`config.mk`:
```
export PLATFORM = asap7
export DESIGN_NAME = load_store_unit
export DESIGN_NICKNAME = d
export VERILOG_FILES = /design/src/rtl/load_store_unit_pkg.sv /design/src/rtl/load_store_unit_align.sv /design/src/rtl/load_store_unit.sv
export SDC_FILE = /design/constraint.sdc
export NUM_CORES = 1
export LEC_CHECK = 0
export BUFFER_PORTS_ARGS = -buffer_cell BUFx2_ASAP7_75t_R
export CORE_UTILIZATION = 42
export CORNER = BC
export DETAILED_ROUTE_END_ITERATION = 6
export PLACE_DENSITY_LB_ADDON = 0.08
export RECOVER_POWER = 50
export SYNTH_ARGS = -nofsm -noshare
export SYNTH_HDL_FRONTEND = slang
export SYNTH_SLANG_ARGS = --single-unit
```
`constraint.sdc`:
```
# times in ps, capacitances in fF
create_clock -name clk -period 370 [get_ports clk]
set_input_delay 74 -clock clk [delete_from_list [all_inputs] [get_ports clk]]
set_output_delay 74 -clock clk [all_outputs]
set_load 2 [all_outputs]
```
`src/rtl/load_store_unit_pkg.sv`:
```
// Shared definitions for the load/store unit: access size codes and FSM states.
package load_store_unit_pkg;

    localparam logic [1:0] SZ_B = 2'b00;
    localparam logic [1:0] SZ_H = 2'b01;
    localparam logic [1:0] SZ_W = 2'b10;

    typedef enum logic [1:0] {
        IDLE   = 2'b00,
        ISSUE  = 2'b01,
        WAIT_R = 2'b10,
        RESP   = 2'b11
    } state_t;

endpackage

```
`src/rtl/load_store_unit_align.sv`:
```
// Byte-lane logic for the load/store unit: request-side byte enables, store data
// replication and misalignment check, plus response-side load extraction/extension.
module lsu_align
    import load_store_unit_pkg::*;
#(
    parameter int width = 32
) (
    input  logic [1:0]       size,
    input  logic [1:0]       offset,
    input  logic [width-1:0] wdata,
    output logic [3:0]       be,
    output logic [width-1:0] wdata_rep,
    output logic             misaligned,
    input  logic [1:0]       ld_size,
    input  logic [1:0]       ld_offset,
    input  logic             ld_signed,
    input  logic [width-1:0] rdata,
    output logic [width-1:0] rdata_ext
);

    logic [width-1:0] shifted;

    always_comb begin
        // NOTE: every output gets a default before the case, so no path can infer a latch.
        be         = 4'b1111;
        wdata_rep  = wdata;
        misaligned = 1'b0;
        case (size)
            SZ_B: begin
                be        = 4'b0001 << offset;
                wdata_rep = {4{wdata[7:0]}};
            end
            SZ_H: begin
                be         = offset[1] ? 4'b1100 : 4'b0011;
                wdata_rep  = {2{wdata[15:0]}};
                misaligned = offset[0];
            end
            default: misaligned = (offset != 2'b00);  // size 11 behaves as a word
        endcase
    end

    always_comb begin
        shifted = rdata >> {ld_offset, 3'b000};
        case (ld_size)
            SZ_B:    rdata_ext = {{24{ld_signed & shifted[7]}}, shifted[7:0]};
            SZ_H:    rdata_ext = {{16{ld_signed & shifted[15]}}, shifted[15:0]};
            default: rdata_ext = rdata;
        endcase
    end

endmodule

```
`src/rtl/load_store_unit.sv`:
```
// Load/store unit top: accepts one datapath access, runs the req/gnt/rvalid
// handshake to word-addressed memory and returns an aligned response.
module load_store_unit
    import load_store_unit_pkg::*;
#(
    parameter int width  = 32,
    parameter int ADDR_W = 8
) (
    input  logic              clk,
    input  logic              rst_n,
    input  logic              req_valid,
    input  logic              req_we,
    input  logic [1:0]        req_size,
    input  logic              req_signed,
    input  logic [width-1:0]  req_addr,
    input  logic [width-1:0]  req_wdata,
    output logic              stall,
    output logic              rsp_valid,
    output logic              rsp_err,
    output logic [width-1:0]  rsp_rdata,
    output logic              mem_req,
    output logic              mem_we,
    output logic [3:0]        mem_be,
    output logic [ADDR_W-1:0] mem_addr,
    output logic [width-1:0]  mem_wdata,
    input  logic              mem_gnt,
    input  logic              mem_rvalid,
    input  logic [width-1:0]  mem_rdata
);

    state_t           state;
    logic [1:0]       ld_size;
    logic [1:0]       ld_offset;
    logic             ld_signed;
    logic [3:0]       be_next;
    logic [width-1:0] wdata_next;
    logic [width-1:0] rdata_ext;
    logic             misaligned;

    lsu_align #(.width(width)) u_align (
        .size      (req_size),
        .offset    (req_addr[1:0]),
        .wdata     (req_wdata),
        .be        (be_next),
        .wdata_rep (wdata_next),
        .misaligned(misaligned),
        .ld_size   (ld_size),
        .ld_offset (ld_offset),
        .ld_signed (ld_signed),
        .rdata     (mem_rdata),
        .rdata_ext (rdata_ext)
    );

    // Combinational so the core freezes in the very cycle it presents a request.
    assign stall = rst_n &
                   (((state == IDLE) & req_valid) | (state == ISSUE) | (state == WAIT_R));

    always_ff @(posedge clk or negedge rst_n) begin
        if (!rst_n) begin
            state     <= IDLE;
            mem_req   <= 1'b0;
            mem_we    <= 1'b0;
            mem_be    <= 4'b0000;
            mem_addr  <= '0;
            mem_wdata <= '0;
            rsp_valid <= 1'b0;
            rsp_err   <= 1'b0;
            rsp_rdata <= '0;
            ld_size   <= SZ_B;
            ld_offset <= 2'b00;
            ld_signed <= 1'b0;
        end else begin
            // NOTE: all state here uses non-blocking assignments so every register samples pre-edge values.
            rsp_valid <= 1'b0;
            case (state)
                IDLE: begin
                    if (req_valid) begin
                        rsp_rdata <= '0;
                        if (misaligned) begin
                            rsp_err   <= 1'b1;
                            rsp_valid <= 1'b1;
                            state     <= RESP;
                        end else begin
                            rsp_err   <= 1'b0;
                            mem_req   <= 1'b1;
                            mem_we    <= req_we;
                            mem_be    <= be_next;
                            mem_addr  <= req_addr[ADDR_W+1:2];
                            mem_wdata <= wdata_next;
                            ld_size   <= req_size;
                            ld_offset <= req_addr[1:0];
                            ld_signed <= req_signed;
                            state     <= ISSUE;
                        end
                    end
                end
                ISSUE: begin
                    if (mem_gnt) begin
                        mem_req <= 1'b0;
                        if (mem_we) begin
                            rsp_valid <= 1'b1;
                            state     <= RESP;
                        end else begin
                            state <= WAIT_R;
                        end
                    end
                end
                WAIT_R: begin
                    if (mem_rvalid) begin
                        rsp_rdata <= rdata_ext;
                        rsp_valid <= 1'b1;
                        state     <= RESP;
                    end
                end
                RESP:    state <= IDLE;
                default: state <= IDLE;
            endcase
        end
    end

endmodule
```
`asap7_excerpts/config.mk`:
```
# Some lines of asap7/config.mk
# The design's config.mk overrides what is set with ?=.
export DONT_USE_CELLS          = *x1p*_ASAP7* *xp*_ASAP7*
export DONT_USE_CELLS          += SDF* ICG*
export PLACE_DENSITY ?= 0.60
export MIN_ROUTING_LAYER       ?= M2
export MIN_CLK_ROUTING_LAYER   ?= M4
export MAX_ROUTING_LAYER       ?= M7
```
`asap7_excerpts/tech.lef`:
```
# Some lines of asap7/lef/asap7_tech_1x_201209.lef
LAYER M2
  TYPE ROUTING ;
  DIRECTION HORIZONTAL ;
  WIDTH 0.018 ;
  PITCH 0.045 0.036 ;
END M2
LAYER M3
  TYPE ROUTING ;
  DIRECTION VERTICAL ;
  PITCH 0.036 ;
  WIDTH 0.018 ;
END M3
LAYER M4
  TYPE ROUTING ;
  DIRECTION HORIZONTAL ;
  PITCH 0.048 ;
  WIDTH 0.024 ;
END M4
LAYER M5
  TYPE ROUTING ;
  DIRECTION VERTICAL ;
  PITCH 0.048 ;
  WIDTH 0.024 ;
END M5
LAYER M6
  TYPE ROUTING ;
  DIRECTION HORIZONTAL ;
  PITCH 0.064 ;
  WIDTH 0.032 ;
END M6
LAYER M7
  TYPE ROUTING ;
  DIRECTION VERTICAL ;
  PITCH 0.064 ;
  WIDTH 0.032 ;
  TYPE ROUTING ;
  DIRECTION VERTICAL ;
END M7
# Some lines of asap7/lef/asap7sc7p5t_28_R_1x_220121a.lef
SITE asap7sc7p5t
  CLASS CORE ;
  SIZE 0.054 BY 0.270 ;
END asap7sc7p5t
```
`asap7_excerpts/setRC.tcl`:
```
# Some lines of asap7/setRC.tcl
# kohm/um and fF/um, for estimates until the routed wires are extracted.
set_layer_rc -layer M2 -resistance 4.62311E-02 -capacitance 1.84542E-01
set_layer_rc -layer M3 -resistance 3.63251E-02 -capacitance 1.53955E-01
set_layer_rc -layer M4 -resistance 2.03083E-02 -capacitance 1.89434E-01
set_layer_rc -layer M5 -resistance 1.93005E-02 -capacitance 1.71593E-01
set_layer_rc -layer M6 -resistance 1.18619E-02 -capacitance 1.76146E-01
set_layer_rc -layer M7 -resistance 1.25311E-02 -capacitance 1.47030E-01
set_wire_rc -signal -resistance 3.23151E-02 -capacitance 1.73323E-01
set_wire_rc -clock -resistance 5.13971E-02 -capacitance 1.44549E-01
```
`asap7_excerpts/cells.lib`:
```
/* Excerpt of the cell library that the flow read, with its values unchanged. Cells: for some kinds
   of gate, the type with the most total area after synthesis of run 1. Some cells of the worst
   setup path after synthesis of run 1 are included. Some of that path's arcs have their delay
   table, with only the index points near the path's slews and loads. Where several tables fit an
   arc's edges, the slowest sets its delay; tables that set no delay on this path are left out.
   Units and nominal conditions, the same in each file, are given once. Other cells, attributes and
   tables are omitted. */
/* asap7/lib/NLDM/asap7sc7p5t_AO_RVT_FF_nldm_211120.lib.gz */
library (asap7sc7p5t_AO_RVT_FF_nldm_211120) {
  delay_model : table_lookup;
  capacitive_load_unit (1,ff);
  leakage_power_unit : "1pW";
  time_unit : "1ps";
  voltage_unit : "1V";
  nom_temperature : 0;
  nom_voltage : 0.77;
  operating_conditions (PVT_0P77V_0C) {
    process : 1;
    temperature : 0;
    voltage : 0.77;
  }
  lu_table_template (delay_template_7x7_x1) {
    variable_1 : input_net_transition;
    variable_2 : total_output_net_capacitance;
  }
  cell (AO21x1_ASAP7_75t_R) {
    area : 0.08748;
    leakage_power () {
      value : 82.0151;
    }
    pin (Y) {
      direction : output;
      function : "(A1 * A2) + (B)";
    }
    pin (A1) {
      direction : input;
      capacitance : 0.620008;
      rise_capacitance : 0.620008;
      fall_capacitance : 0.611597;
    }
    pin (A2) {
      direction : input;
      capacitance : 0.634173;
      rise_capacitance : 0.634173;
      fall_capacitance : 0.634001;
    }
    pin (B) {
      direction : input;
      capacitance : 0.634463;
      rise_capacitance : 0.626818;
      fall_capacitance : 0.634463;
    }
  }
  cell (AOI21x1_ASAP7_75t_R) {
    area : 0.11664;
    pin (Y) {
      direction : output;
      function : "(!A1 * !B) + (!A2 * !B)";
      timing () {
        related_pin : "B";
        timing_sense : negative_unate;
        timing_type : combinational;
        when : "(A1 * !A2)";
        cell_rise (delay_template_7x7_x1) {
          index_1 ("5, 10, 20");
          index_2 ("0.36, 0.72");
          values ( \
            "6.58224, 7.57425", \
            "8.05003, 9.04459", \
            "10.1169, 11.4443" \
          );
        }
      }
    }
    pin (A1) {
      direction : input;
      capacitance : 1.23979;
      rise_capacitance : 1.22328;
      fall_capacitance : 1.23979;
    }
    pin (A2) {
      direction : input;
      capacitance : 1.08977;
      rise_capacitance : 1.08884;
      fall_capacitance : 1.08977;
    }
    pin (B) {
      direction : input;
      capacitance : 1.24162;
      rise_capacitance : 1.24162;
      fall_capacitance : 1.23913;
    }
  }
}
/* asap7/lib/NLDM/asap7sc7p5t_INVBUF_RVT_FF_nldm_220122.lib.gz */
library (asap7sc7p5t_INVBUF_RVT_FF_nldm_211120) {
  lu_table_template (delay_template_7x7_x1) {
    variable_1 : input_net_transition;
    variable_2 : total_output_net_capacitance;
  }
  cell (BUFx2_ASAP7_75t_R) {
    area : 0.0729;
    pin (Y) {
      direction : output;
      function : "A";
      timing () {
        related_pin : "A";
        timing_sense : positive_unate;
        timing_type : combinational;
        cell_rise (delay_template_7x7_x1) {
          index_1 ("5, 10, 20, 40");
          index_2 ("2.88, 5.76, 11.52, 23.04");
          values ( \
            "15.1458, 19.2469, 27.0069, 42.2618", \
            "16.6819, 20.7855, 28.5441, 43.7948", \
            "19.4002, 23.4934, 31.2509, 46.5124", \
            "23.184, 27.2907, 35.1222, 50.3904" \
          );
        }
      }
    }
    pin (A) {
      direction : input;
      capacitance : 0.577042;
      rise_capacitance : 0.577042;
      fall_capacitance : 0.576706;
    }
  }
  cell (INVx1_ASAP7_75t_R) {
    area : 0.04374;
    leakage_power () {
      value : 32.6162;
    }
    pin (Y) {
      direction : output;
      function : "!A";
    }
    pin (A) {
      direction : input;
      capacitance : 0.683716;
      rise_capacitance : 0.683678;
      fall_capacitance : 0.683716;
    }
  }
}
/* asap7/lib/NLDM/asap7sc7p5t_OA_RVT_FF_nldm_211120.lib.gz */
library (asap7sc7p5t_OA_RVT_FF_nldm_211120) {
  lu_table_template (delay_template_7x7_x1) {
    variable_1 : input_net_transition;
    variable_2 : total_output_net_capacitance;
  }
  cell (OA211x2_ASAP7_75t_R) {
    area : 0.11664;
    pin (Y) {
      direction : output;
      function : "(A1 * B * C) + (A2 * B * C)";
      timing () {
        related_pin : "B";
        timing_sense : positive_unate;
        timing_type : combinational;
        when : "(A1 * A2 * C)";
        cell_fall (delay_template_7x7_x1) {
          index_1 ("5, 10");
          index_2 ("1.44, 2.88");
          values ( \
            "25.5709, 28.4498", \
            "27.1545, 30.0301" \
          );
        }
      }
    }
    pin (A1) {
      direction : input;
      capacitance : 0.541166;
      rise_capacitance : 0.536639;
      fall_capacitance : 0.541166;
    }
    pin (A2) {
      direction : input;
      capacitance : 0.570419;
      rise_capacitance : 0.570067;
      fall_capacitance : 0.570419;
    }
    pin (B) {
      direction : input;
      capacitance : 0.437017;
      rise_capacitance : 0.437017;
      fall_capacitance : 0.430291;
    }
    pin (C) {
      direction : input;
      capacitance : 0.447261;
      rise_capacitance : 0.447261;
      fall_capacitance : 0.439142;
    }
  }
}
/* asap7/lib/NLDM/asap7sc7p5t_SIMPLE_RVT_FF_nldm_211120.lib.gz */
library (asap7sc7p5t_SIMPLE_RVT_FF_nldm_250407) {
  lu_table_template (delay_template_7x7) {
    variable_1 : input_net_transition;
    variable_2 : total_output_net_capacitance;
  }
  cell (AND2x2_ASAP7_75t_R) {
    area : 0.08748;
    cell_leakage_power : 91.3895;
    leakage_power () {
      value : 91.3895;
    }
    pin (Y) {
      direction : output;
      function : "(A * B)";
    }
    pin (A) {
      direction : input;
      capacitance : 0.565527;
      rise_capacitance : 0.565527;
      fall_capacitance : 0.554236;
    }
    pin (B) {
      direction : input;
      capacitance : 0.577011;
      rise_capacitance : 0.576139;
      fall_capacitance : 0.577011;
    }
  }
  cell (NAND2x1_ASAP7_75t_R) {
    area : 0.08748;
    cell_leakage_power : 73.0228;
    leakage_power () {
      value : 73.0228;
    }
    pin (Y) {
      direction : output;
      function : "(!A) + (!B)";
      timing () {
        related_pin : "B";
        timing_sense : negative_unate;
        timing_type : combinational;
        cell_fall (delay_template_7x7) {
          index_1 ("20, 40");
          index_2 ("0.72, 1.44");
          values ( \
            "7.52647, 9.95867", \
            "9.01385, 12.2779" \
          );
        }
      }
    }
    pin (A) {
      direction : input;
      capacitance : 1.07898;
      rise_capacitance : 1.07898;
      fall_capacitance : 1.04531;
    }
    pin (B) {
      direction : input;
      capacitance : 1.08055;
      rise_capacitance : 1.07894;
      fall_capacitance : 1.08055;
    }
  }
  cell (OR2x2_ASAP7_75t_R) {
    area : 0.08748;
    pin (Y) {
      direction : output;
      function : "(A) + (B)";
      timing () {
        related_pin : "A";
        timing_sense : positive_unate;
        timing_type : combinational;
        cell_rise (delay_template_7x7) {
          index_1 ("20, 40");
          index_2 ("1.44, 2.88, 5.76");
          values ( \
            "18.7859, 21.135, 25.2838", \
            "23.0483, 25.4439, 29.649" \
          );
        }
      }
    }
    pin (A) {
      direction : input;
      capacitance : 0.574119;
      rise_capacitance : 0.561511;
      fall_capacitance : 0.574119;
    }
    pin (B) {
      direction : input;
      capacitance : 0.572042;
      rise_capacitance : 0.572042;
      fall_capacitance : 0.571471;
    }
  }
}
/* asap7/lib/NLDM/asap7sc7p5t_SEQ_RVT_FF_nldm_220123.lib */
library (asap7sc7p5t_SEQ_RVT_FF_nldm_220123) {
  cell (DFFASRHQNx1_ASAP7_75t_R) {
    area : 0.37908;
    leakage_power () {
      value : 190.671;
    }
    pin (QN) {
      direction : output;
      function : "IQN";
    }
    pin (CLK) {
      direction : input;
      capacitance : 0.503152;
      rise_capacitance : 0.503152;
      fall_capacitance : 0.502958;
    }
    pin (D) {
      direction : input;
      capacitance : 0.623429;
      rise_capacitance : 0.623429;
      fall_capacitance : 0.620511;
    }
    pin (RESETN) {
      direction : input;
      capacitance : 0.802909;
      rise_capacitance : 0.802909;
      fall_capacitance : 0.800303;
    }
    pin (SETN) {
      direction : input;
      capacitance : 1.16446;
      rise_capacitance : 1.16211;
      fall_capacitance : 1.16446;
    }
    ff (IQN,IQNN) {
      clear : "!SETN";
      clocked_on : "CLK";
      next_state : "!D";
      preset : "!RESETN";
    }
  }
}
```
[Word-level counts from Yosys, hierarchy flattened]
Index checks and enable logic that the tools add are counted.
Operators by class
  eq/ne operators: 9
  $mul: 0
  add/sub/neg operators: 0
  shift operators: 2
  reduce and logical (&&, ||, !) cells: 11
  divide/modulo/power cells: 0
  bitwise operators: 7
  magnitude comparators: 0
  muxes and demuxes: 24
Operators by type and width (number)
  32-bit one-hot mux with 2 select lines: 3
  32-bit two-way mux: 2
  32-bit by 5-bit right shift with 16-bit output: 1
  1-bit two-way mux: 9
  3-bit AND reduction: 3
  2-bit two-way mux: 4
  2-bit != test (second input constant): 4
  2-bit one-hot mux with 4 select lines: 1
  4-bit one-hot mux with 2 select lines: 1
  2-bit by 1-bit == test with 1-bit output (second input constant): 3
  2-bit logical NOT: 3
  2-bit nonzero test: 3
  1-bit AND: 4
  2-bit == test (second input constant): 2
  4-bit two-way mux: 1
  1-bit one-hot mux with 2 select lines: 2
  4-bit AND reduction: 1
  1-bit by 2-bit << shifter with 4-bit output (first input constant): 1
  1-bit one-hot mux with 3 select lines: 1
  1-bit OR: 2
  2-bit AND reduction: 1
  1-bit inverter: 1
Storage, ports and cells
  bits in writable memories: 0
  memories kept: 0
  bits in read-only memories: 0
  bits of input ports: 105
  logic and storage cells: 65
  flip-flop bits (word level): 87
  latch bits: 0

[Longest topological paths before layout]
Gate-level depths: netlist of run 1.
  word-level depth: 5
  depth in mapped cells: 8
  mapped depth without buffers: 5

[Cells and area by module]
A second synthesis of run 1 with hierarchy kept.
Unflattened totals
  cells, all modules: 635
  area total of the unflattened synthesis: 81.371 um2
By module, submodules not included
  load_store_unit: instances 1, area each 60.740 um2, sequential area each 32.980 um2, cells an instance 426
  lsu_align: instances 1, area each 20.631 um2, sequential area each 0.000 um2, cells an instance 209

[Least setup slack after synthesis of run 1]
OpenSTA, ideal clock, no wires.
  kind: in2reg
  from: input port req_size[1]
  to: register mem_wdata[14]
  setup slack: 151.1 ps
  arrival: 203.8 ps
  stages: 7
  buffers on the path: 3
  setup time: 15.1 ps
  cells stage by stage: BUFx2 > OR2x2 > BUFx2 > BUFx2 > NAND2x1 > OA211x2 > AOI21x1
On the way
  cells in the longest elaborated chain, start to end: 4
  elaborated cells on any way between the ends: 6
  those cells by class: eq/ne (1); mux (2); bitwise (1); reduce/logical (2)
Ends and longest elaborated chain
  from (decl): line load_store_unit.sv:13  | input logic [1:0] req_size,
  2-bit by 1-bit == test with 1-bit output or 2-bit logical NOT (tied branches): line load_store_unit_align.sv:28  | case (size)
  1-bit one-hot mux with 2 select lines: line load_store_unit_align.sv:28
  1-bit inverter (no line)
  3-bit AND reduction (no line)
  to (signal assigned): line load_store_unit.sv:89  | mem_wdata <= wdata_next;
  to (decl): line load_store_unit.sv:25  | output logic [width-1:0] mem_wdata,
Several ways; a longest one is shown, not always the timed one.
A chain may end at the register's enable or synchronous reset.

[Final worst setup path of run 1]
  from: register ld_offset[1]
  to: register rsp_rdata[27]
On the way
  cells in the longest elaborated chain, start to end: 5
  elaborated cells on any way between the ends: 6
  those cells by class: shift (1); mux (3); bitwise (2)
Ends and longest elaborated chain
  from (decl): line load_store_unit.sv:33  | logic [1:0] ld_offset;
  from (signal assigned): line load_store_unit.sv:91  | ld_offset <= req_addr[1:0];
  32-bit by 5-bit right shift with 16-bit output *: line load_store_unit_align.sv:43  | shifted = rdata >> {ld_offset, 3'b000};
  1-bit AND, on equally long branches: line load_store_unit_align.sv:46, load_store_unit_align.sv:45
  32-bit one-hot mux with 2 select lines *: line load_store_unit_align.sv:44  | case (ld_size)
  32-bit two-way mux *: line load_store_unit.sv:109  | if (mem_rvalid) begin
  32-bit one-hot mux with 2 select lines *: line load_store_unit.sv:75  | case (state)
  to (signal assigned): line load_store_unit.sv:110  | rsp_rdata <= rdata_ext;
  to (decl): line load_store_unit.sv:20  | output logic [width-1:0] rsp_rdata,
Every way passes the cells marked *; elsewhere a longest branch is shown, timed or not. The select of a mux whose other input is x is not followed.

[The excerpt's cells in the synthesized netlist of run 1]
Cells by type
  DFFASRHQNx1: number 87, area 32.980 um2
  INVx1: number 116, area 5.074 um2
  AO21x1: number 55, area 4.811 um2
  AND2x2: number 45, area 3.937 um2
  NAND2x1: number 40, area 3.499 um2
  OA211x2: number 28, area 3.266 um2
  AOI21x1: number 27, area 3.149 um2
  BUFx2: number 31, area 2.260 um2
  OR2x2: number 9, area 0.787 um2
  types not in the excerpt (19): number 145, area 14.711 um2
  all cells: number 583, area 74.475 um2

[Slew, load and delay along the worst setup path after synthesis of run 1]
OpenSTA, ideal clock, no wires.
Launch
  kind: in2reg
  arrival at the input port: 74.0 ps
Arcs
  BUFx2: arc A->Y, edges rise->rise, input transition 0.0 ps, load capacitance 8.77 fF, cell delay 21.8 ps, output arrival 95.8 ps
  OR2x2: arc A->Y, edges rise->rise, input transition 28.8 ps, load capacitance 0.58 fF, cell delay 19.2 ps, output arrival 115.0 ps
  BUFx2: arc A->Y, edges rise->rise, input transition 6.1 ps, load capacitance 7.05 fF, cell delay 21.3 ps, output arrival 136.3 ps
  BUFx2: arc A->Y, edges rise->rise, input transition 23.7 ps, load capacitance 6.72 fF, cell delay 25.5 ps, output arrival 161.8 ps
  NAND2x1: arc B->Y, edges rise->fall, input transition 23.0 ps, load capacitance 0.43 fF, cell delay 6.7 ps, output arrival 168.5 ps
  OA211x2: arc B->Y, edges fall->fall, input transition 8.6 ps, load capacitance 1.24 fF, cell delay 26.3 ps, output arrival 194.8 ps
  AOI21x1: arc B->Y, edges fall->rise, input transition 10.8 ps, load capacitance 0.62 fF, cell delay 9.0 ps, output arrival 203.8 ps
End of the path
  arrival: 203.8 ps
  data required time: 354.9 ps
  setup slack: 151.1 ps

==> flow_metrics.py, run 1 <==
metrics = {
    "die": {
        "die_area_sq_um": 234.6,
        "die_w_um": 15.32,
        "pin_count": 186,
        "initial_core_util_pct": 42.38,
        "die_h_um": 15.32,
        "rows": 49,
        "coreArea_sq_um": 175.7,
    },
    "layout": {
        "regArea_sq_um": 32.98,
        "diodes": 0,
        "nets": 917,
        "multiInputGateArea_sq_um": 33.07,
        "syn2layout_area_growth_pct": 24.26,
        "drive_gt1_share_pct": 37.58,
        "n_fill_cell": 1002,
        "final_util_pct": 52.65,
    },
    "setup_path": {
        "reg2regPathDepth": 5,
        "r2r-end": "rsp_rdata[27]",
        "cp_data_arrival_time_ps": 319,
        "path_max_fanout": 20,
        "critPathMaxStageDelay_ps": 89,
        "required_ps": 406,
        "critPathSlowestCell": "DFFASRHQNx1",
        "r2r_slack_ps": 86,
        "reg2reg_from": "ld_offset[1]",
        "crit_chain": "INVx2 > OA211x2 > OR3x1 > AOI211x1 > OR3x2",
        "critPathKind": "flop to flop",
        "cp-start-kind": "flop",
        "critPathCaptureType": "flop",
    },
    "clock_network": {
        "cts_setup_buffers": 0,
        "cts_tree": "built",
        "clockBufferDepth": 2,
        "clock-root-buffer": "BUFx4",
        "clock-sinks": 87,
        "clk_latency_ps": 49,
        "htree_levels": 3,
        "cts_resized": 0,
        "ctsHoldBuffers": 0,
        "cts_buffers": 9,
        "clkSlewWorstSetupHoldPaths_ps": 22,
    },
    "placement": {
        "hpwl_mm": 1.330,
        "port_buffers": 163,
        "routabilityCongestion": 0.5828,
    },
    "synth": {
        "syn_area_per_cell_sq_um": 0.1277,
        "synth_cell_type_count": 28,
        "ys_warn_count": 1,
        "synth_area_leaders": "DFFASRHQNx1, INVx1, AO21x1",
        "yosys.area.top_type": "DFFASRHQNx1",
        "synthCells": 583,
        "seq_area_frac_synth_pct": 44.28,
        "synth_top_cell_area_share_pct": 44.28,
        "synth_seq_cells": 87,
        "syn-cell-area_sq_um": 74.48,
    },
    "global_route": {
        "grt_pass1_wl_mm": 2.786,
        "first_global_vias": 5719,
        "grt_max_degree": 88,
        "overflow": 0,
        "grt.total_usage_pct": 9.297,
    },
    "timing": {
        "tightestPinTransition_ps": 291.7,
        "slew_violations": 0,
        "max_slew_margin_pct": 8.849,
        "final.setup.tns_ps": 0,
        "fin_crit_sh_pct": 76.68,
        "rsz0062_at_grt": "no",
        "setup_violations": 0,
        "hold_violations": 0,
        "fin_skew_ps": 3.259,
        "min_period_ps": 283.7,
        "fmax_mhz": 3524,
    },
    "outcome": {
        "outcome": "finished clean",
    },
    "route": {
        "wl_mm": 1.783,
        "dr_wl_m4_um": 180,
        "drc": 0,
        "antenna_left": 0,
        "via_per_inst": 6.542,
        "num_vias": 5986,
        "drt_iter0_drc": 163,
        "wl_m3_um": 840,
        "wl_m2_um": 673,
        "first_pass_iters": 4,
        "wl_per_cell_um": 1.949,
    },
    "power_and_ir_drop": {
        "ir_drop_mv": 4.039,
        "leakage_uw": 0.04703,
        "powerDensity_nw_per_um2": 20090,
    },
    "min_path": {
        "hold_path_end": "ld_signed",
        "hold_class": "input port to flop",
        "hold_depth": 2,
        "hold_start": "req_signed",
    },
    "flow_run": {
        "drv_cap": 0,
    },
}
-- report_power, final --
group | leakage, uW | switching, uW | total [uW] | internal [uW]
Clock | 0.00137 | 137 | 227 | 89.5
Combinational | 0.0356 | 473 | 948 | 475
Sequential | 0.0101 | 120 | 684 | 564
Total | 0.0470 | 730 | 1860 | 1130
-- logic make-up (layout without fill, tap and decap cells) --
logic type	count (synthesis)	in the layout	share of synthesized area [%]
compound gates	163	163	23.61
flops	87	87	44.28
simple gates	174	174	20.79
other cells	1	87	0.05873
buf+inv	158	306	11.26
-- cells in the mapped netlist --
master,number
AO22x1,1
OR3x1,31
AO21x1,55
INVx1,116
INVx2,2
TIEHIx1,1
AND3x1,23
AOI21x1,27
BUFx2,31
OA211x2,28
AND2x2,45
OR2x2,9
DFFASRHQNx1,87
OAI22x1,1
NAND2x1,40
BUFx3,6
NAND3x1,1
OR3x2,10
BUFx4f,1
AND3x2,1
OA21x2,25
BUFx6f,2
NOR2x1,12
OAI21x1,2
AOI211x1,2
OR4x1,2
AO221x1,13
AO32x1,9
-- cells in the final DEF, fill, tap and decap left out, types with 2 or more instances in the layout --
| cell type | count |
|---|---|
| BUFx3 | 6 |
| INVx1 | 117 |
| AO21x1 | 55 |
| OAI21x1 | 2 |
| AOI21x1 | 27 |
| AND3x1 | 23 |
| OR2x2 | 9 |
| NAND2x1 | 40 |
| INVx3 | 2 |
| AO32x1 | 9 |
| BUFx2 | 165 |
| OR3x1 | 31 |
| AO221x1 | 13 |
| AOI211x1 | 2 |
| OR4x1 | 2 |
| NOR2x1 | 12 |
| DFFASRHQNx1 | 87 |
| AND2x2 | 45 |
| OR3x2 | 10 |
| OA211x2 | 28 |
| BUFx4 | 9 |
| INVx5 | 3 |
| OA21x2 | 25 |
| TIEHIx1 | 87 |
-- worst max-delay path by stage --
stage               slack (ps)  depth (start not counted)             to         start
floorplan                  151                          7  mem_wdata[14]   req_size[1]
global placement            92                          5  rsp_rdata[21]  ld_offset[1]
detailed placement          92                          5  rsp_rdata[17]  ld_offset[1]
CTS                         88                          5  rsp_rdata[17]  ld_offset[1]
global route                76                          5  rsp_rdata[17]  ld_offset[1]
finish                      86                          5  rsp_rdata[27]  ld_offset[1]
-- metal layers --
layer	global-route usage (%)	vias to the layer above	part of all wire (%)
M1	-	2273	-
M2	21.52	3224	38
M3	17.47	386	47
M4	3.337	103	10
M5	3.577	0	4.9
M6	0	0	0
M7	0	-	0
-- metrics by stage --
| step | instances | total power [uW] | hold slack (ps) | area, sq um | setup WS [ps] |
|---|---|---|---|---|---|
| global placement | 899 | 1637 | 38.29 | 90.69 | 91.65 |
| floorplan | 669 | 1405 | 36.87 | 78.24 | 151.1 |
| global route | 915 | 1929 | 33.52 | 92.54 | 76.21 |
| CTS | 915 | 1867 | 35.03 | 92.64 | 87.58 |
| detailed placement | 899 | 1643 | 38.65 | 90.69 | 91.87 |
| finish | 915 | 1859 | 36.56 | 92.54 | 86.27 |
-- worst max-delay path, delay by kind of cell (launching register included) --
kind / cells / cell delay (ps)
AOI/OAI and AO/OA: 2 / 99
DFF: 1 / 89
and+or+nand+nor: 2 / 47
buffers and inverters: 1 / 30
-- state kept, by name (all words and copies together), names as in the netlist --
signal     cells
rsp_valid      1
state          2
ld_size        2
mem_wdata     32
mem_addr       8
mem_req        1
rsp_err        1
mem_we         1
ld_offset      2
ld_signed      1
mem_be         4
rsp_rdata     32
-- layout make-up --
class,instances,share of cell area [%]
Tap cell,98,3.088
Sequential cell,87,35.64
Clock inverter,6,0.8666
Timing Repair Buffer,172,13.72
Multi-Input combinational cell,337,35.73
Clock buffer,10,1.245
Inverter,118,5.593
Tie cell,87,4.112
Note: power is estimated with default switching activity, not from simulation.
==> run 2, diff against run 1 <==
--- a/config.mk
+++ b/config.mk
@@ -5,6 +5,7 @@
 export SDC_FILE = /design/constraint.sdc
 export NUM_CORES = 1
 export LEC_CHECK = 0
+export ABC_AREA = 1
 export BUFFER_PORTS_ARGS = -buffer_cell BUFx2_ASAP7_75t_R
 export CORE_UTILIZATION = 42
 export CORNER = BC
==> constraint.sdc (replaced) <==
# times in ps, capacitances in fF
create_clock -name clk -period 270 [get_ports clk]
set_input_delay 54 -clock clk [delete_from_list [all_inputs] [get_ports clk]]
set_output_delay 54 -clock clk [all_outputs]
set_load 2 [all_outputs]
==> flow_metrics.py, run 2 <==
metrics = {
    "power_and_ir_drop": {
        "ir_drop_mv": 7.146,
        "leakage_uw": 0.04473,
        "powerDensity_nw_per_um2": 28840,
    },
    "setup_path": {
        "critPathSlowestCell": "DFFASRHQNx1",
        "cp_data_arrival_time_ps": 278,
        "cp_common_cell": "OAI21x1",
        "required_ps": 306,
        "critPathBufInv": 1,
        "crit_family": "compound AO/OA/AOI/OAI gates",
        "path_max_fanout": 16,
        "critPathKind": "flop to flop",
        "critPathCaptureType": "flop",
        "cp-start-kind": "flop",
        "critPathMaxStageDelay_ps": 65,
        "crit_chain": "INVx1 > NAND2x1 > AOI21x1 > OAI21x1 > OAI21x1 > OAI21x1 > NAND2x1",
    },
    "layout": {
        "diodes": 0,
        "nets": 973,
        "mostFrequentLayoutCell": "BUFx2",
        "top_regs": "mem_wdata x32, rsp_rdata x32, mem_addr x8",
        "final_util_pct": 53.17,
        "multiInputGateArea_sq_um": 37.43,
        "syn2layout_area_growth_pct": 24.53,
        "drive_gt1_share_pct": 28.98,
        "n_fill_cell": 1092,
        "regArea_sq_um": 32.98,
        "final_cell_mix": "BUFx2, INVx1, NAND2x1",
    },
    "synth": {
        "ys_warn_count": 1,
        "yosys.area.top_type": "DFFASRHQNx1",
        "ys_async_sr_fraction_pct": 100.0,
        "synth_seq_cells": 87,
        "synth.most_common_cell": "INVx1",
        "syn_area_per_cell_sq_um": 0.1266,
        "synth_cell_type_count": 26,
        "synthTopCellsByCount": "INVx1, NAND2x1, DFFASRHQNx1",
        "synth-main-ff-cell": "DFFASRHQNx1",
        "synthCells": 622,
        "synth_top_cell_area_share_pct": 41.88,
        "synth_area_leaders": "DFFASRHQNx1, NAND2x1, NOR2x1",
        "seq_area_frac_synth_pct": 41.88,
        "syn-cell-area_sq_um": 78.75,
    },
    "route": {
        "drc": 0,
        "first_pass_iters": 3,
        "wl_per_cell_um": 1.829,
        "drt_iter0_drc": 88,
        "antenna_left": 0,
        "via_per_inst": 6.170,
        "wl_mm": 1.780,
        "num_vias": 6003,
    },
    "outcome": {
        "violations": "slew limit",
        "outcome": "finished, violations left",
    },
    "clock_network": {
        "clock-root-buffer": "BUFx4",
        "cts_tree": "built",
        "clkSlewWorstSetupHoldPaths_ps": 22,
        "htree_levels": 3,
        "cts_buffers": 9,
        "ctsHoldBuffers": 0,
        "clk_latency_ps": 49,
        "clock-sinks": 87,
        "cts_setup_buffers": 0,
        "cts_resized": 0,
        "clockBufferDepth": 2,
    },
    "timing": {
        "setup_violations": 0,
        "min_period_ps": 242.4,
        "fin_skew_ps": 3.217,
        "max_slew_margin_pct": -0.1530,
        "rsz0062_at_grt": "no",
        "final.setup.tns_ps": 0,
        "fmax_mhz": 4125,
        "slew_violations": 6,
        "fin_crit_sh_pct": 89.78,
        "hold_violations": 0,
        "tightestPinTransition_ps": 320.5,
    },
    "die": {
        "rows": 50,
        "coreArea_sq_um": 184.4,
        "pin_count": 186,
        "die_w_um": 15.69,
        "die_area_sq_um": 246.2,
        "initial_core_util_pct": 42.70,
        "die_h_um": 15.69,
    },
    "placement": {
        "hpwl_mm": 1.355,
        "routabilityCongestion": 0.5524,
        "port_buffers": 163,
    },
    "global_route": {
        "overflow": 0,
        "first_global_vias": 5826,
        "grt_pass1_wl_mm": 2.857,
        "top_usage_layer": "M2",
        "gr-usage-m4_pct": 3.431,
        "m3_usage_pct": 17.65,
        "grt_max_degree": 88,
        "grt.total_usage_pct": 9.025,
        "use_m2_pct": 19.62,
    },
    "flow_run": {
        "drv_cap": 0,
    },
    "min_path": {
        "hold_class": "input port to flop",
    },
}
[run 2: per-stage QoR]
step	instance area (sq um)	std cells	hold WS, ps	worst slack [ps]	total power [uW]
6_report	98.07	973	10.20	27.60	2828
5_1_grt	98.07	973	6.214	18.24	2949
4_1_cts	98.15	973	7.808	30.37	2848
3_5_place_dp	96.24	957	38.73	33.73	2539
3_3_place_gp	96.24	957	38.45	36.10	2528
2_1_floorplan	82.51	708	37.07	68.69	2153
[run 2: cell families after synthesis]
family | Yosys count | synth area share [%]
buf+inv | 157 | 10.54
compound gates | 177 | 24.92
simple gates | 200 | 22.61
flops | 87 | 41.88
other cells | 1 | 0.05555
[run 2: where the power goes]
part           switching [uW]  internal (uW)  total, uW
Sequential                140            783        924
Clock                     194            115        309
Combinational             933            662       1600
Total                    1270           1560       2830
[run 2: area by class of cell]
cell class | count | area share (%)
Clock inverter | 6 | 0.8326
Sequential cell | 87 | 33.63
Timing Repair Buffer | 180 | 13.68
Multi-Input combinational cell | 377 | 38.17
Tie cell | 87 | 3.880
Inverter | 126 | 5.724
Clock buffer | 10 | 1.115
Tap cell | 100 | 2.974
[run 2: metal layers]
metal | vias up | wire length (um)
M2 | 3215 | 664
M1 | 2338 | -
M6 | 0 | 0
M5 | 0 | 101
M3 | 357 | 835
M4 | 93 | 178
M7 | - | 0
[run 2: worst paths after layout]
kind                                       to  slack [ps]  depth (start not counted)    startpoint
worst min register to register        mem_req          39                          1       mem_req
worst min-delay path                 state[0]          10                          2       mem_gnt
worst max-delay path            rsp_rdata[19]          28                          7  ld_offset[1]
min in group asynchronous       rsp_rdata[22]          66                          2         rst_n
max in group asynchronous       mem_wdata[21]         124                          2         rst_n
worst max register to register  rsp_rdata[19]          28                          7  ld_offset[1]
[run 2: worst register-to-register path: cells and delay by family, from the launching register on]
family,cells,stage delay [ps]
simple gates,2,23
compound gates,4,113
flops,1,65
buf+inv,1,29
==> run 3, diff against run 2 <==
--- a/config.mk
+++ b/config.mk
@@ -6,7 +6,9 @@
 export NUM_CORES = 1
 export LEC_CHECK = 0
 export ABC_AREA = 1
-export BUFFER_PORTS_ARGS = -buffer_cell BUFx2_ASAP7_75t_R
+export ABC_CLOCK_PERIOD_IN_PS = 270
+export BUFFER_PORTS_ARGS = -buffer_cell BUFx4_ASAP7_75t_R
+export CAP_MARGIN = 25
 export CORE_UTILIZATION = 42
 export CORNER = BC
 export DETAILED_ROUTE_END_ITERATION = 6
==> flow_metrics.py, run 3 (synthesis results as in run 2) <==
metrics = {
    "outcome": {
        "outcome": "finished clean",
    },
    "global_route": {
        "top_usage_layer": "M2",
        "m3_usage_pct": 17.67,
        "grt.total_usage_pct": 8.951,
        "first_global_vias": 5880,
        "grt_max_degree": 88,
        "overflow": 0,
        "use_m2_pct": 19.24,
        "grt_pass1_wl_mm": 2.847,
        "gr-usage-m4_pct": 3.624,
    },
    "timing": {
        "hold_violations": 0,
        "final.setup.tns_ps": 0,
        "rsz0062_at_grt": "no",
        "tightestPinTransition_ps": 298.7,
        "fin_crit_sh_pct": 87.92,
        "slew_violations": 0,
        "min_period_ps": 237.4,
        "setup_violations": 0,
        "fin_skew_ps": 3.454,
        "fmax_mhz": 4213,
        "max_slew_margin_pct": 6.659,
    },
    "setup_path": {
        "cp_data_arrival_time_ps": 183,
        "required_ps": 216,
        "path_max_fanout": 6,
        "critPathKind": "flop to primary output",
        "critPathCaptureType": "primary output",
        "cp-start-kind": "flop",
    },
    "route": {
        "drc": 0,
        "first_pass_iters": 3,
        "via_per_inst": 6.104,
        "wl_m2_um": 657,
        "dr_wl_m4_um": 171,
        "wl_mm": 1.756,
        "num_vias": 5933,
        "antenna_left": 0,
        "drt_iter0_drc": 104,
        "wl_m3_um": 836,
        "wl_per_cell_um": 1.807,
    },
    "flow_run": {
        "drv_cap": 0,
    },
    "die": {
        "pin_count": 186,
        "rows": 50,
        "initial_core_util_pct": 42.70,
        "die_area_sq_um": 246.2,
        "die_w_um": 15.69,
        "die_h_um": 15.69,
        "coreArea_sq_um": 184.4,
    },
    "layout": {
        "drive_gt1_share_pct": 28.90,
        "nets": 972,
        "final_util_pct": 55.79,
        "mostFrequentLayoutCell": "BUFx4",
        "diodes": 0,
        "syn2layout_area_growth_pct": 30.66,
        "top_regs": "mem_wdata x32, rsp_rdata x32, mem_addr x8",
        "final_cell_mix": "BUFx4, INVx1, NAND2x1",
    },
    "clock_network": {
        "clock-root-buffer": "BUFx4",
        "cts_buffers": 9,
        "ctsHoldBuffers": 0,
        "htree_levels": 3,
        "cts_tree": "built",
        "clk_latency_ps": 49,
        "clockBufferDepth": 2,
        "cts_setup_buffers": 0,
        "clkSlewWorstSetupHoldPaths_ps": 22,
        "clock-sinks": 87,
        "cts_resized": 0,
    },
    "power_and_ir_drop": {
        "power_frac_comb_pct": 59.2,
        "pwr-share-clk_pct": 9.9,
        "p_sw_share_pct": 42.55,
        "ir_drop_mv": 7.653,
        "seqPwrFrac_pct": 30.9,
        "internal_power_uw": 1707,
        "p_switching_uw": 1265,
        "leakage_uw": 0.04971,
        "powerDensity_nw_per_um2": 28890,
    },
    "placement": {
        "port_buffers": 163,
        "hpwl_mm": 1.357,
        "routabilityCongestion": 0.5522,
    },
    "min_path": {
        "hold_class": "input port to flop",
    },
}
## run 3: area by class of cell
class,count,area [sq um]
fill,1048,81.55
timing repair buffer,179,18.14
inverter,126,5.613
clock buffer,10,0.9914
sequential,87,32.98
tap,100,2.916
clock inverter,6,1.021
tie,87,3.805
multi-input combinational,377,37.43
## run 3: power groups by stage
stage	clock network [uW]	logic [uW]	registers (uW)
6_report	294	1760	919
5_1_grt	314	1850	932
4_1_cts	301	1770	919
3_5_place_dp	0	1770	934
3_3_place_gp	0	1750	932
2_1_floorplan	0	1250	902
## run 3: critical path, stage by stage (launching register included)
cell,delay (ps)
DFFASRHQNx1,60
AND2x2,22
NAND2x1,7
OA211x2,25
BUFx4,19
## run 3: metrics by stage
stage	total power (uW)	hold WS [ps]	area, sq um	instances	worst slack (ps)
2_1_floorplan	2153	37.07	82.51	708	68.69
3_3_place_gp	2687	38.32	101.0	956	33.99
3_5_place_dp	2699	38.74	101.0	956	33.23
4_1_cts	2995	11.49	103.0	972	29.20
5_1_grt	3093	10.60	102.9	972	26.38
6_report	2972	13.65	102.9	972	32.61
## run 3: worst paths after layout
| check | slack [ps] | endpoint | cells after the start | start |
|---|---|---|---|---|
| setup / recovery | 33 | stall | 4 | state[0] |
| hold / removal | 14 | state[0] | 2 | mem_gnt |
| setup reg to reg | 34 | rsp_rdata[14] | 7 | state[0] |
| hold reg to reg | 39 | rsp_rdata[3] | 1 | rsp_rdata[3] |
| max in group asynchronous | 128 | mem_wdata[23] | 2 | rst_n |
| min in group asynchronous | 77 | rsp_rdata[22] | 2 | rst_n |
## run 3: layer usage
metal / up-vias / part of all wire (%)
M1: 2336 / -
M2: 3172 / 37
M3: 326 / 48
M4: 99 / 9.7
M5: 0 / 5.2
M6: 0 / 0
M7: - / 0
